===== config.mk =====
export PLATFORM = asap7
export DESIGN_NAME = mult_hilo_unit
export DESIGN_NICKNAME = d
export VERILOG_FILES = /design/src/rtl/mult_hilo_unit_pkg.sv /design/src/rtl/mult_hilo_unit.sv
export SDC_FILE = /design/constraint.sdc
export NUM_CORES = 1
export LEC_CHECK = 0
export BUFFER_PORTS_ARGS = -buffer_cell BUFx2_ASAP7_75t_R
export CORE_MARGIN = 1
export CORE_UTILIZATION = 40
export CORNER = BC
export CTS_CLUSTER_SIZE = 8
export DETAILED_ROUTE_END_ITERATION = 10
export PLACE_DENSITY_LB_ADDON = 0.12
export SKIP_LAST_GASP = 1
export SLEW_MARGIN = 20
export SYNTH_ARGS = -nofsm -noshare
export SYNTH_HDL_FRONTEND = slang
export SYNTH_SLANG_ARGS = --single-unit

===== constraint.sdc =====
# times in ps, capacitances in fF
create_clock -name clk -period 750 [get_ports clk]
set_clock_uncertainty 10 [all_clocks]
set_input_delay 150 -clock clk [delete_from_list [all_inputs] [get_ports clk]]
set_output_delay 150 -clock clk [all_outputs]
set_load 0.5 [all_outputs]

===== src/rtl/mult_hilo_unit_pkg.sv =====
// Shared definitions for the HI/LO shift-add multiplier.
package mult_hilo_unit_pkg;

  localparam int unsigned DEFAULT_WIDTH = 32;

  typedef enum logic [1:0] {
    ST_IDLE = 2'd0,
    ST_CALC = 2'd1,
    ST_FIX  = 2'd2
  } state_e;

  // Iteration counter width; at least one bit so a 1-bit datapath still elaborates.
  function automatic int unsigned cnt_width(input int unsigned w);
    return (w > 1) ? $clog2(w) : 1;
  endfunction

endpackage


===== src/rtl/mult_hilo_unit.sv =====
// Iterative shift-add multiplier with HI/LO result registers (MULT/MULTU).
// Operands are reduced to magnitudes at start, multiplied unsigned over WIDTH
// cycles, then sign-corrected once in FIX before landing in HI/LO.
module mult_hilo_unit
  import mult_hilo_unit_pkg::*;
#(
  parameter int unsigned WIDTH = DEFAULT_WIDTH
) (
  input  logic             clk,
  input  logic             rst_n,
  input  logic             start_mult,
  input  logic             mult_sign,
  input  logic [WIDTH-1:0] op_a,
  input  logic [WIDTH-1:0] op_b,
  output logic             busy,
  output logic             done,
  output logic [WIDTH-1:0] hi,
  output logic [WIDTH-1:0] lo
);

  localparam int unsigned CNT_W = cnt_width(WIDTH);

  state_e               state_q, state_d;
  logic [CNT_W-1:0]     cnt_q, cnt_d;
  logic [2*WIDTH-1:0]   acc_q, acc_d;
  logic [2*WIDTH-1:0]   mcand_q, mcand_d;
  logic [WIDTH-1:0]     mplier_q, mplier_d;
  logic                 neg_q, neg_d;
  logic                 busy_q, busy_d;
  logic                 done_q, done_d;
  logic [WIDTH-1:0]     hi_q, hi_d;
  logic [WIDTH-1:0]     lo_q, lo_d;

  logic [WIDTH-1:0]     mag_a, mag_b;
  logic [2*WIDTH-1:0]   result;

  // Operand magnitudes; the most negative value maps to 2^(WIDTH-1) unsigned.
  always_comb begin
    mag_a = (mult_sign && op_a[WIDTH-1]) ? (~op_a + 1'b1) : op_a;
    mag_b = (mult_sign && op_b[WIDTH-1]) ? (~op_b + 1'b1) : op_b;
  end

  // Sign fix-up of the unsigned accumulator.
  always_comb begin
    result = neg_q ? (~acc_q + 1'b1) : acc_q;
  end

  // Next-state, datapath and registered-output logic.
  always_comb begin
    state_d  = state_q;
    cnt_d    = cnt_q;
    acc_d    = acc_q;
    mcand_d  = mcand_q;
    mplier_d = mplier_q;
    neg_d    = neg_q;
    hi_d     = hi_q;
    lo_d     = lo_q;
    done_d   = 1'b0;

    unique case (state_q)
      ST_IDLE: begin
        if (start_mult) begin
          mcand_d  = {{WIDTH{1'b0}}, mag_a};
          mplier_d = mag_b;
          neg_d    = mult_sign & (op_a[WIDTH-1] ^ op_b[WIDTH-1]);
          acc_d    = '0;
          cnt_d    = '0;
          state_d  = ST_CALC;
        end
      end
      ST_CALC: begin
        if (mplier_q[0]) begin
          acc_d = acc_q + mcand_q;
        end
        mcand_d  = mcand_q << 1;
        mplier_d = mplier_q >> 1;
        cnt_d    = cnt_q + 1'b1;
        if (cnt_q == CNT_W'(WIDTH - 1)) begin
          state_d = ST_FIX;
        end
      end
      ST_FIX: begin
        hi_d    = result[2*WIDTH-1:WIDTH];
        lo_d    = result[WIDTH-1:0];
        done_d  = 1'b1;
        state_d = ST_IDLE;
      end
      default: begin
        state_d = ST_IDLE;
      end
    endcase

    busy_d = (state_d != ST_IDLE);
  end

  // State and datapath registers; reset discards any in-flight multiply.
  always_ff @(posedge clk or negedge rst_n) begin
    if (!rst_n) begin
      state_q  <= ST_IDLE;
      cnt_q    <= '0;
      acc_q    <= '0;
      mcand_q  <= '0;
      mplier_q <= '0;
      neg_q    <= 1'b0;
      busy_q   <= 1'b0;
      done_q   <= 1'b0;
      hi_q     <= '0;
      lo_q     <= '0;
    end else begin
      state_q  <= state_d;
      cnt_q    <= cnt_d;
      acc_q    <= acc_d;
      mcand_q  <= mcand_d;
      mplier_q <= mplier_d;
      neg_q    <= neg_d;
      busy_q   <= busy_d;
      done_q   <= done_d;
      hi_q     <= hi_d;
      lo_q     <= lo_d;
    end
  end

  assign busy = busy_q;
  assign done = done_q;
  assign hi   = hi_q;
  assign lo   = lo_q;

endmodule


==> impl_table.tex, run 1 <==
\begin{tabular}{lr}
\hline
Metric & Value \\
\hline
\multicolumn{2}{l}{\textbf{Routing}} \\
DRC violation count after routing & 0 \\
Sum of M4 wire segment lengths after detailed routing & 501 µm \\
M3 WL post-DR & 3480 µm \\
First drt pass iteration count & 4 \\
Number of design-rule violations left by the first detailed-router iteration & 500 \\
Number of vias per cell & 8.01 \\
Final wirelength & 7080 µm \\
Post-route ant nets & 0 \\
DR WL/cell & 2.73 µm \\
Wire length on M2 & 2960 µm \\
Detailed-route via count & 20800 \\
\multicolumn{2}{l}{\textbf{Yosys}} \\
Fraction of the mapped netlist area in simple logic gates & 17.9\% \\
Async S/R FF share, synth & 100\% \\
Adder-Cell Fraction of Synth Area & 2.16\% \\
Main combinational cell family by area after synthesis & compound AO/OA/AOI/OAI gates \\
Yosys reg bits & 234 \\
Share of synthesized area occupied by flip-flops and latches & 31.4\% \\
Main synth FF type & DFFASRHQNx1\_ASAP7\_75t\_R \\
Avg Synthesized Cell Area & 0.133 µm² \\
Post-synthesis cell count & 2118 \\
XOR/XNOR Fraction of Synth Area & 13.8\% \\
Complex-gate fraction of the synthesized area & 26.8\% \\
Post-synthesis cell type count & 42 \\
Syn Std Cell Area & 283 µm² \\
Number of warnings issued by yosys & 1 \\
\multicolumn{2}{l}{\textbf{Min path}} \\
Path type of the worst min-delay path & flip-flop to flip-flop \\
\multicolumn{2}{l}{\textbf{Pwr}} \\
Leakage & 181 nW \\
Sw Pwr & 0.00159 W \\
Share of total power consumed by net switching & 42.5\% \\
Sequential power share & 26.8\% \\
Worst IR Drop VDD & 4.31 mV \\
Pwr per Cell Area & 12100 mW/mm² \\
Clock network fraction of design power & 16.6\% \\
Int Power & 0.00215 W \\
Logic gate share of total power & 56.6\% \\
\multicolumn{2}{l}{\textbf{Final layout}} \\
Register area & 88.7 µm² \\
Final antenna diode count & 0 \\
Post-Layout Inst Area & 309 µm² \\
Core occupancy in the finished layout & 44.0\% \\
Multi-input logic area & 172 µm² \\
Fill cell count & 3600 \\
Share of post-route cells with drive strength above 1 & 38.9\% \\
Final \#Nets & 2417 \\
Layout overhead on the synthesized area & 9.26\% \\
\multicolumn{2}{l}{\textbf{Clocking}} \\
H-tree depth & 2 \\
TritonCTS clock tree & built \\
Clk root buf & BUFx8\_ASAP7\_75t\_R \\
Clock buffers created by TritonCTS & 35 \\
Worst skew pair latency & 70 ps \\
Maximum buffer depth of the clock tree & 3 \\
Clock sink total & 234 \\
CTS hold repair buffers & 0 \\
Number of buffers added for setup after CTS & 0 \\
Number of resized instances in the post-cts repair step & 0 \\
Reg clk slew, reported paths & 8 ps \\
\multicolumn{2}{l}{\textbf{Floorplanning}} \\
Starting utilization of the core area & 40.3\% \\
Floorplan row count & 98 \\
Core outline area & 702 µm² \\
Die area & 817 µm² \\
Num ports & 134 \\
Die outline height & 28.6 µm \\
Horiz. Die Dim & 28.6 µm \\
\multicolumn{2}{l}{\textbf{Global routing}} \\
Wire length of the first global-routing pass & 10500 µm \\
Aggregate global routing overflow & 0 \\
Total track usage & 10.1\% \\
Via count of the first global-routing pass & 18200 \\
Largest net degree at the start of global routing & 104 \\
\multicolumn{2}{l}{\textbf{Critical path}} \\
Crit path max fanout & 31 \\
Worst path arrival time & 494 ps \\
Critical path launch point type & flip-flop \\
Critical path data required time & 791 ps \\
Element type at the critical path end & flip-flop \\
Category of the most critical setup path & flip-flop to flip-flop \\
\multicolumn{2}{l}{\textbf{Timing}} \\
Fmax achieved & 2210 MHz \\
Final-report hold violation count & 0 \\
Unrepaired setup endpoints after global routing & no \\
Post-layout min period & 453 ps \\
Least-Margin Pin Slew & 258 ps \\
Total of endpoints with negative setup slack in the final report & 0 \\
Number of max-slew violations in the final report & 0 \\
Worst-case headroom to the max-slew limit & 19.4\% \\
Total Negative Setup Slacks & 0 ps \\
Post-route fraction of the period consumed by the critical path & 60.4\% \\
\multicolumn{2}{l}{\textbf{Job}} \\
Max-cap viol count & 0 \\
\multicolumn{2}{l}{\textbf{Place}} \\
Input/output buffers & 133 \\
Routability-driven placement congestion ratio & 0.582 \\
Cell area after placement & 297 µm² \\
Estimated wirelength of the detail-placed design & 5430 µm \\
\multicolumn{2}{l}{\textbf{Status}} \\
Run status & finished, final reports clean \\
\hline
\end{tabular}
[synth_stat cells (all sizes together), types with 7 or more instances]
cell type  instances  area [µm²]
MAJ               45        5.90
AO221             24        3.50
XOR2             102        16.4
OR3               45        3.94
AND3             102        8.92
XNOR2            141        22.7
AO32               7       0.816
AND2             159        13.9
AO22               8        1.05
AOI21             14        1.63
OAI21            105        12.2
AO21             228        19.9
NAND2             67        5.86
OA211             10        1.17
BUF              186        13.7
OR4               15        1.53
INV              197        8.68
OR5                9        1.05
DFFASRHQN        234        88.7
AOI22              9        1.31
OA21             121        12.3
OA222             62        10.8
OR2               61        5.34
NOR2              25        2.19
AND4              56        5.72
OAI22             36        5.25
AND5               8       0.933
OA22              18        2.62
[power by group through the flow]
stage,logic [W],clock network [W],registers [W]
after floorplan,0.00215,0,0.000709
after global placement,0.00209,0,0.00100
after detailed placement,0.00211,0,0.00100
after CTS,0.00211,0.000629,0.000999
after global routing,0.00220,0.000647,0.00102
final,0.00212,0.000621,0.00100
[final timing paths]
path	start	to	slack, ps	cells past startpoint
worst max-delay path	state_q[1]	acc_q[0]	297	6
min in group asynchronous	rst_n	lo[26]	75	1
worst min register to register	mcand_q[63]	mcand_q[63]	33	1
worst max register to register	state_q[1]	acc_q[0]	297	6
max in group asynchronous	rst_n	mplier_q[26]	497	3
worst min-delay path	mcand_q[63]	mcand_q[63]	33	1
[cell families after synthesis]
family          Yosys count
buf+inv                 383
simple gates            555
compound gates          656
xor+xnor                243
flops                   234
fa+ha+maj                46
other cells               1
[through the flow]
| step | hold slack (ps) | instances | setup slack [ps] | power [W] |
|---|---|---|---|---|
| floorplan | 29.8 | 2351 | 305 | 0.00286 |
| global placement | 31.9 | 2556 | 277 | 0.00310 |
| detailed placement | 32.1 | 2556 | 275 | 0.00311 |
| CTS | 32.6 | 2595 | 298 | 0.00374 |
| global route | 33.1 | 2596 | 280 | 0.00387 |
| finish | 33.3 | 2596 | 297 | 0.00374 |
[worst max-delay path: stages, from the launching register on]
cell	delay [ps]
DFFASRHQNx1_ASAP7_75t_R	62
INVx1_ASAP7_75t_R	55
OR3x2_ASAP7_75t_R	94
NAND2x2_ASAP7_75t_R	110
BUFx3_ASAP7_75t_R	43
AND4x1_ASAP7_75t_R	25
AO21x1_ASAP7_75t_R	12
[placed cells by master (no fill, tap or decap), types with 10 or more instances in the layout]
| cell | n |
|---|---|
| DFFASRHQNx1_ASAP7_75t_R | 234 |
| TIEHIx1_ASAP7_75t_R | 234 |
| AO21x1_ASAP7_75t_R | 228 |
| INVx1_ASAP7_75t_R | 192 |
| AND2x2_ASAP7_75t_R | 159 |
| XNOR2x2_ASAP7_75t_R | 136 |
| BUFx2_ASAP7_75t_R | 132 |
| OA21x2_ASAP7_75t_R | 121 |
| OAI21x1_ASAP7_75t_R | 105 |
| AND3x1_ASAP7_75t_R | 102 |
| XOR2x2_ASAP7_75t_R | 102 |
| NAND2x1_ASAP7_75t_R | 65 |
| OA222x2_ASAP7_75t_R | 62 |
| OR2x2_ASAP7_75t_R | 61 |
| AND4x1_ASAP7_75t_R | 56 |
| MAJx2_ASAP7_75t_R | 45 |
| OR3x1_ASAP7_75t_R | 44 |
| OAI22x1_ASAP7_75t_R | 36 |
| BUFx16f_ASAP7_75t_R | 31 |
| NOR2x1_ASAP7_75t_R | 25 |
| AO221x1_ASAP7_75t_R | 24 |
| OA22x2_ASAP7_75t_R | 18 |
| OR4x1_ASAP7_75t_R | 15 |
| AOI21x1_ASAP7_75t_R | 14 |
| OA211x2_ASAP7_75t_R | 10 |
[state kept, by name (all words and copies together), names as in the netlist]
| signal | cells |
|---|---|
| acc_q | 64 |
| mcand_q | 64 |
| hi | 32 |
| lo | 32 |
| mplier_q | 32 |
| cnt_q | 5 |
| state_q | 2 |
| busy | 1 |
| done | 1 |
| neg_q | 1 |
[area by class of cell]
type	instances	area share (%)
well taps	246	2.32
tie cells	234	3.31
multi-input cells	1500	55.6
clock inverters	4	0.175
flip-flops and latches	234	28.7
inverters	197	2.81
repair buffers	146	3.65
clock buffers	35	3.40
[per-layer routing]
layer | track usage, % | vias to the layer above | part of all wire (%)
M1 | - | 7589 | -
M2 | 25.2 | 12100 | 42
M3 | 20.3 | 946 | 49
M4 | 1.91 | 130 | 7.1
M5 | 1.67 | 0 | 2.0
M6 | 0 | 0 | 0
M7 | 0 | - | 0
No activity file was read; power rests on OpenSTA's default activity.
==> run 2, diff against run 1 <==
Settings changed: ABC_AREA set to 1.
Clock period 750 ps to 466 ps, I/O delays scaled along.
==> run 2 against run 1 <==
  * Maximum frequency grew 42%
  * Synthesized cell count grew 16%
  * Via count grew 5.5%
  * Utilization grew 0.71 points
  * First-iteration DRC count shrank 17%
  * Combinational power grew 100%
  * Worst setup slack lost 150 ps
  * Die area grew 6.9%
  * Critical path type unchanged
  * Largest cell class unchanged
  * Largest power group unchanged
==> impl_table.tex, run 2 <==
\begin{tabular}{lr}
\hline
Metric & Value \\
\hline
\multicolumn{2}{l}{\textbf{Timing}} \\
Final-report hold violation count & 0 (unchanged) \\
Least-Margin Pin Slew & 204 ps (-54.5 ps) \\
Fmax achieved & 3140 MHz (+42\%) \\
Worst-case headroom to the max-slew limit & 36.4\% (+17 points) \\
Total Negative Setup Slacks & 0 ps (unchanged) \\
Post-route fraction of the period consumed by the critical path & 68.2\% (+7.9 points) \\
Worst path setup slack after routing & 148 ps (-149 ps) \\
Number of max-slew violations in the final report & 0 (unchanged) \\
Post-layout min period & 318 ps (-135 ps) \\
Total of endpoints with negative setup slack in the final report & 0 (unchanged) \\
Unrepaired setup endpoints after global routing & no \\
\multicolumn{2}{l}{\textbf{Place}} \\
Post-Place Worst Slack & 127 ps (-147 ps) \\
Input/output buffers & 133 (unchanged) \\
Estimated wirelength of the detail-placed design & 6290 µm (+16\%) \\
Routability-driven placement congestion ratio & 0.641 (+10\%) \\
Cell area after placement & 324 µm² (+9.0\%) \\
\multicolumn{2}{l}{\textbf{Critical path}} \\
Worst stage delay on the critical path & 55 ps (-56 ps) \\
Element type at the critical path end & flip-flop \\
Most common cell type on the critical path & NAND2x1\_ASAP7\_75t\_R \\
Worst path arrival time & 360 ps (-135 ps) \\
Critical path data required time & 508 ps (-284 ps) \\
Crit path max fanout & 5 (-84\%) \\
Slowest cell on the critical path & DFFASRHQNx1\_ASAP7\_75t\_R \\
Critical path launch point type & flip-flop \\
Chain of cells forming the critical path & INVx1 -> FAx1 -> INVx1 -> NAND2x1 -> AOI21x1 -> AOI21x1 -> NOR2x1 -> OAI21x1 -> NAND2x2 -> NAND2x1 -> NAND2x1 -> AND2x2 -> OAI21x1 \\
Category of the most critical setup path & flip-flop to flip-flop \\
\multicolumn{2}{l}{\textbf{Yosys}} \\
Main synth FF type & DFFASRHQNx1\_ASAP7\_75t\_R \\
Area leader, netlist & DFFASRHQNx1\_ASAP7\_75t\_R \\
Post-synthesis cell type count & 47 (+12\%) \\
Share of the synthesized area in the top cell type & 29.2\% (-2.2 points) \\
Cell with the most instances after synthesis & INVx1\_ASAP7\_75t\_R \\
Syn Std Cell Area & 304 µm² (+7.4\%) \\
Top post-synthesis cells by count & INVx1\_ASAP7\_75t\_R (411), NOR2x1\_ASAP7\_75t\_R (273), NAND2x1\_ASAP7\_75t\_R (235) \\
Biggest area contributors in the synthesized netlist & DFFASRHQNx1\_ASAP7\_75t\_R (29\%), XOR2x2\_ASAP7\_75t\_R (8.6\%), NOR2x1\_ASAP7\_75t\_R (7.9\%) \\
Yosys reg bits & 234 (unchanged) \\
Avg Synthesized Cell Area & 0.124 µm² (-7.4\%) \\
Number of warnings issued by yosys & 1 (unchanged) \\
Async S/R FF share, synth & 100\% (unchanged) \\
Share of synthesized area occupied by flip-flops and latches & 29.2\% (-2.2 points) \\
Post-synthesis cell count & 2456 (+16\%) \\
\multicolumn{2}{l}{\textbf{Final layout}} \\
Share of post-route cells with drive strength above 1 & 23.0\% (-16 points) \\
Most common cell after layout, fill and taps aside & INVx1\_ASAP7\_75t\_R \\
Commonest cells after routing, fill and taps aside & INVx1\_ASAP7\_75t\_R (411), NOR2x1\_ASAP7\_75t\_R (270), NAND2x1\_ASAP7\_75t\_R (235), DFFASRHQNx1\_ASAP7\_75t\_R (234), TIEHIx1\_ASAP7\_75t\_R (234) \\
Final antenna diode count & 0 (unchanged) \\
Fill cell count & 4061 (+13\%) \\
Layout overhead on the synthesized area & 10.4\% \\
Largest regs & acc\_q x64, mcand\_q x64 \\
Post-Layout Inst Area & 335 µm² (+8.6\%) \\
Final \#Nets & 2848 (+18\%) \\
\multicolumn{2}{l}{\textbf{Pwr}} \\
Pwr per Cell Area & 20400 mW/mm² (+68\%) \\
Int Power & 0.00365 W (+70\%) \\
Share of total power consumed by net switching & 46.6\% (+4.2 points) \\
Clock network fraction of design power & 14.6\% (-2.0 points) \\
Logic gate share of total power & 63.0\% (+6.4 points) \\
Sequential power share & 22.4\% (-4.4 points) \\
Sw Pwr & 0.00319 W (+100\%) \\
Leakage & 191 nW (+5.9\%) \\
Worst IR Drop VDD & 6.95 mV (+62\%) \\
\multicolumn{2}{l}{\textbf{Status}} \\
Run status & finished, final reports clean \\
\multicolumn{2}{l}{\textbf{Routing}} \\
Final wirelength & 7690 µm (+8.5\%) \\
DR WL/cell & 2.53 µm (-7.1\%) \\
Post-route ant nets & 0 (unchanged) \\
First drt pass iteration count & 4 (unchanged) \\
Number of design-rule violations left by the first detailed-router iteration & 415 (-17\%) \\
Number of vias per cell & 7.23 (-9.7\%) \\
Detailed-route via count & 21900 (+5.5\%) \\
DRC violation count after routing & 0 (unchanged) \\
\multicolumn{2}{l}{\textbf{Global routing}} \\
Wire length of the first global-routing pass & 11500 µm (+8.9\%) \\
Largest net degree at the start of global routing & 72 (-31\%) \\
Aggregate global routing overflow & 0 (unchanged) \\
Total track usage & 10.5\% (+0.47 points) \\
Via count of the first global-routing pass & 19800 (+8.6\%) \\
\multicolumn{2}{l}{\textbf{Clocking}} \\
Clk root buf & BUFx8\_ASAP7\_75t\_R \\
Maximum buffer depth of the clock tree & 3 (unchanged) \\
Worst skew pair latency & 70 ps (about the same) \\
TritonCTS clock tree & built \\
H-tree depth & 2 (unchanged) \\
Number of resized instances in the post-cts repair step & 0 (unchanged) \\
Clock sink total & 234 (unchanged) \\
Number of buffers added for setup after CTS & 0 (unchanged) \\
Clock buffers created by TritonCTS & 35 (unchanged) \\
Reg clk slew, reported paths & 9 ps (+2 ps) \\
CTS hold repair buffers & 0 (unchanged) \\
\multicolumn{2}{l}{\textbf{Floorplanning}} \\
Core outline area & 750 µm² (+6.8\%) \\
Die area & 873 µm² (+6.9\%) \\
Die outline height & 29.6 µm (+3.4\%) \\
Num ports & 134 (unchanged) \\
Floorplan row count & 101 (+3.1\%) \\
Horiz. Die Dim & 29.6 µm (+3.4\%) \\
Starting utilization of the core area & 40.5\% (+0.22 points) \\
\multicolumn{2}{l}{\textbf{Job}} \\
Max-cap viol count & 0 (unchanged) \\
\multicolumn{2}{l}{\textbf{Min path}} \\
Path type of the worst min-delay path & input pin to async pin \\
\hline
\end{tabular}
## run 2: power by group through the flow
stage	sequential (W)	combinational (W)	clock, W
after floorplan	0.00136	0.00395	0
after global placement	0.00153	0.00428	0
after detailed placement	0.00154	0.00429	0
after CTS	0.00153	0.00430	0.00101
after global routing	0.00155	0.00448	0.00104
final	0.00153	0.00431	0.000999
## run 2: layout make-up
| cell class | count | area (µm²) | share of cell area, % |
|---|---|---|---|
| clock inverters | 4 | 0.539 | 0.161 |
| tie cells | 234 | 10.2 | 3.05 |
| inverters | 422 | 18.6 | 5.56 |
| repair buffers | 156 | 12.0 | 3.57 |
| clock buffers | 35 | 10.5 | 3.13 |
| multi-input cells | 1696 | 187 | 55.9 |
| flip-flops and latches | 234 | 88.7 | 26.5 |
| well taps | 253 | 7.38 | 2.20 |
## run 2: routing by layer
metal | routed length [µm] | GRT usage (%)
M7 | 5 | 0.0577
M6 | 0 | 0.00708
M5 | 140 | 1.40
M4 | 635 | 2.42
M2 | 3260 | 26.8
M3 | 3640 | 20.8
## run 2: final timing paths
check	start	endpoint	slack, ps	cells past startpoint
max in group asynchronous	rst_n	lo[8]	304	2
setup / recovery	acc_q[1]	acc_q[58]	148	13
setup reg to reg	acc_q[1]	acc_q[58]	148	13
hold reg to reg	hi[18]	hi[18]	28	1
hold / removal	rst_n	mcand_q[56]	23	1
min in group clk	hi[18]	hi[18]	28	1
## run 2: cell families (layout without fill, tap and decap cells)
family                     Yosys count  after routing  synth area share, %
other                                1            234               0.0144
and+or+nand+nor                    808            808                 25.1
AOI/OAI and AO/OA                  642            642                 23.8
adders and majority gates           41             41                 1.80
buffers and inverters              525            617                 9.14
DFF                                234            234                 29.2
xor gates and xnor gates           205            205                 10.9
## run 2: critical path: cells and delay by family (launching register included)
family / cells / cell delay (ps)
AOI/OAI and AO/OA: 4 / 67
adders and majority gates: 1 / 23
buffers and inverters: 2 / 45
DFF: 1 / 55
and+or+nand+nor: 6 / 93
## run 2: per-stage QoR
step / hold slack [ps] / power [W] / utilization [%] / instances
2_1_floorplan: 26.9 / 0.00531 / - / 2689
3_3_place_gp: 28.1 / 0.00581 / 43.3 / 2995
3_5_place_dp: 28.4 / 0.00583 / 43.3 / 2995
4_1_cts: 19.7 / 0.00684 / 44.7 / 3034
5_1_grt: 19.2 / 0.00708 / 44.7 / 3034
6_report: 22.6 / 0.00684 / 44.7 / 3034
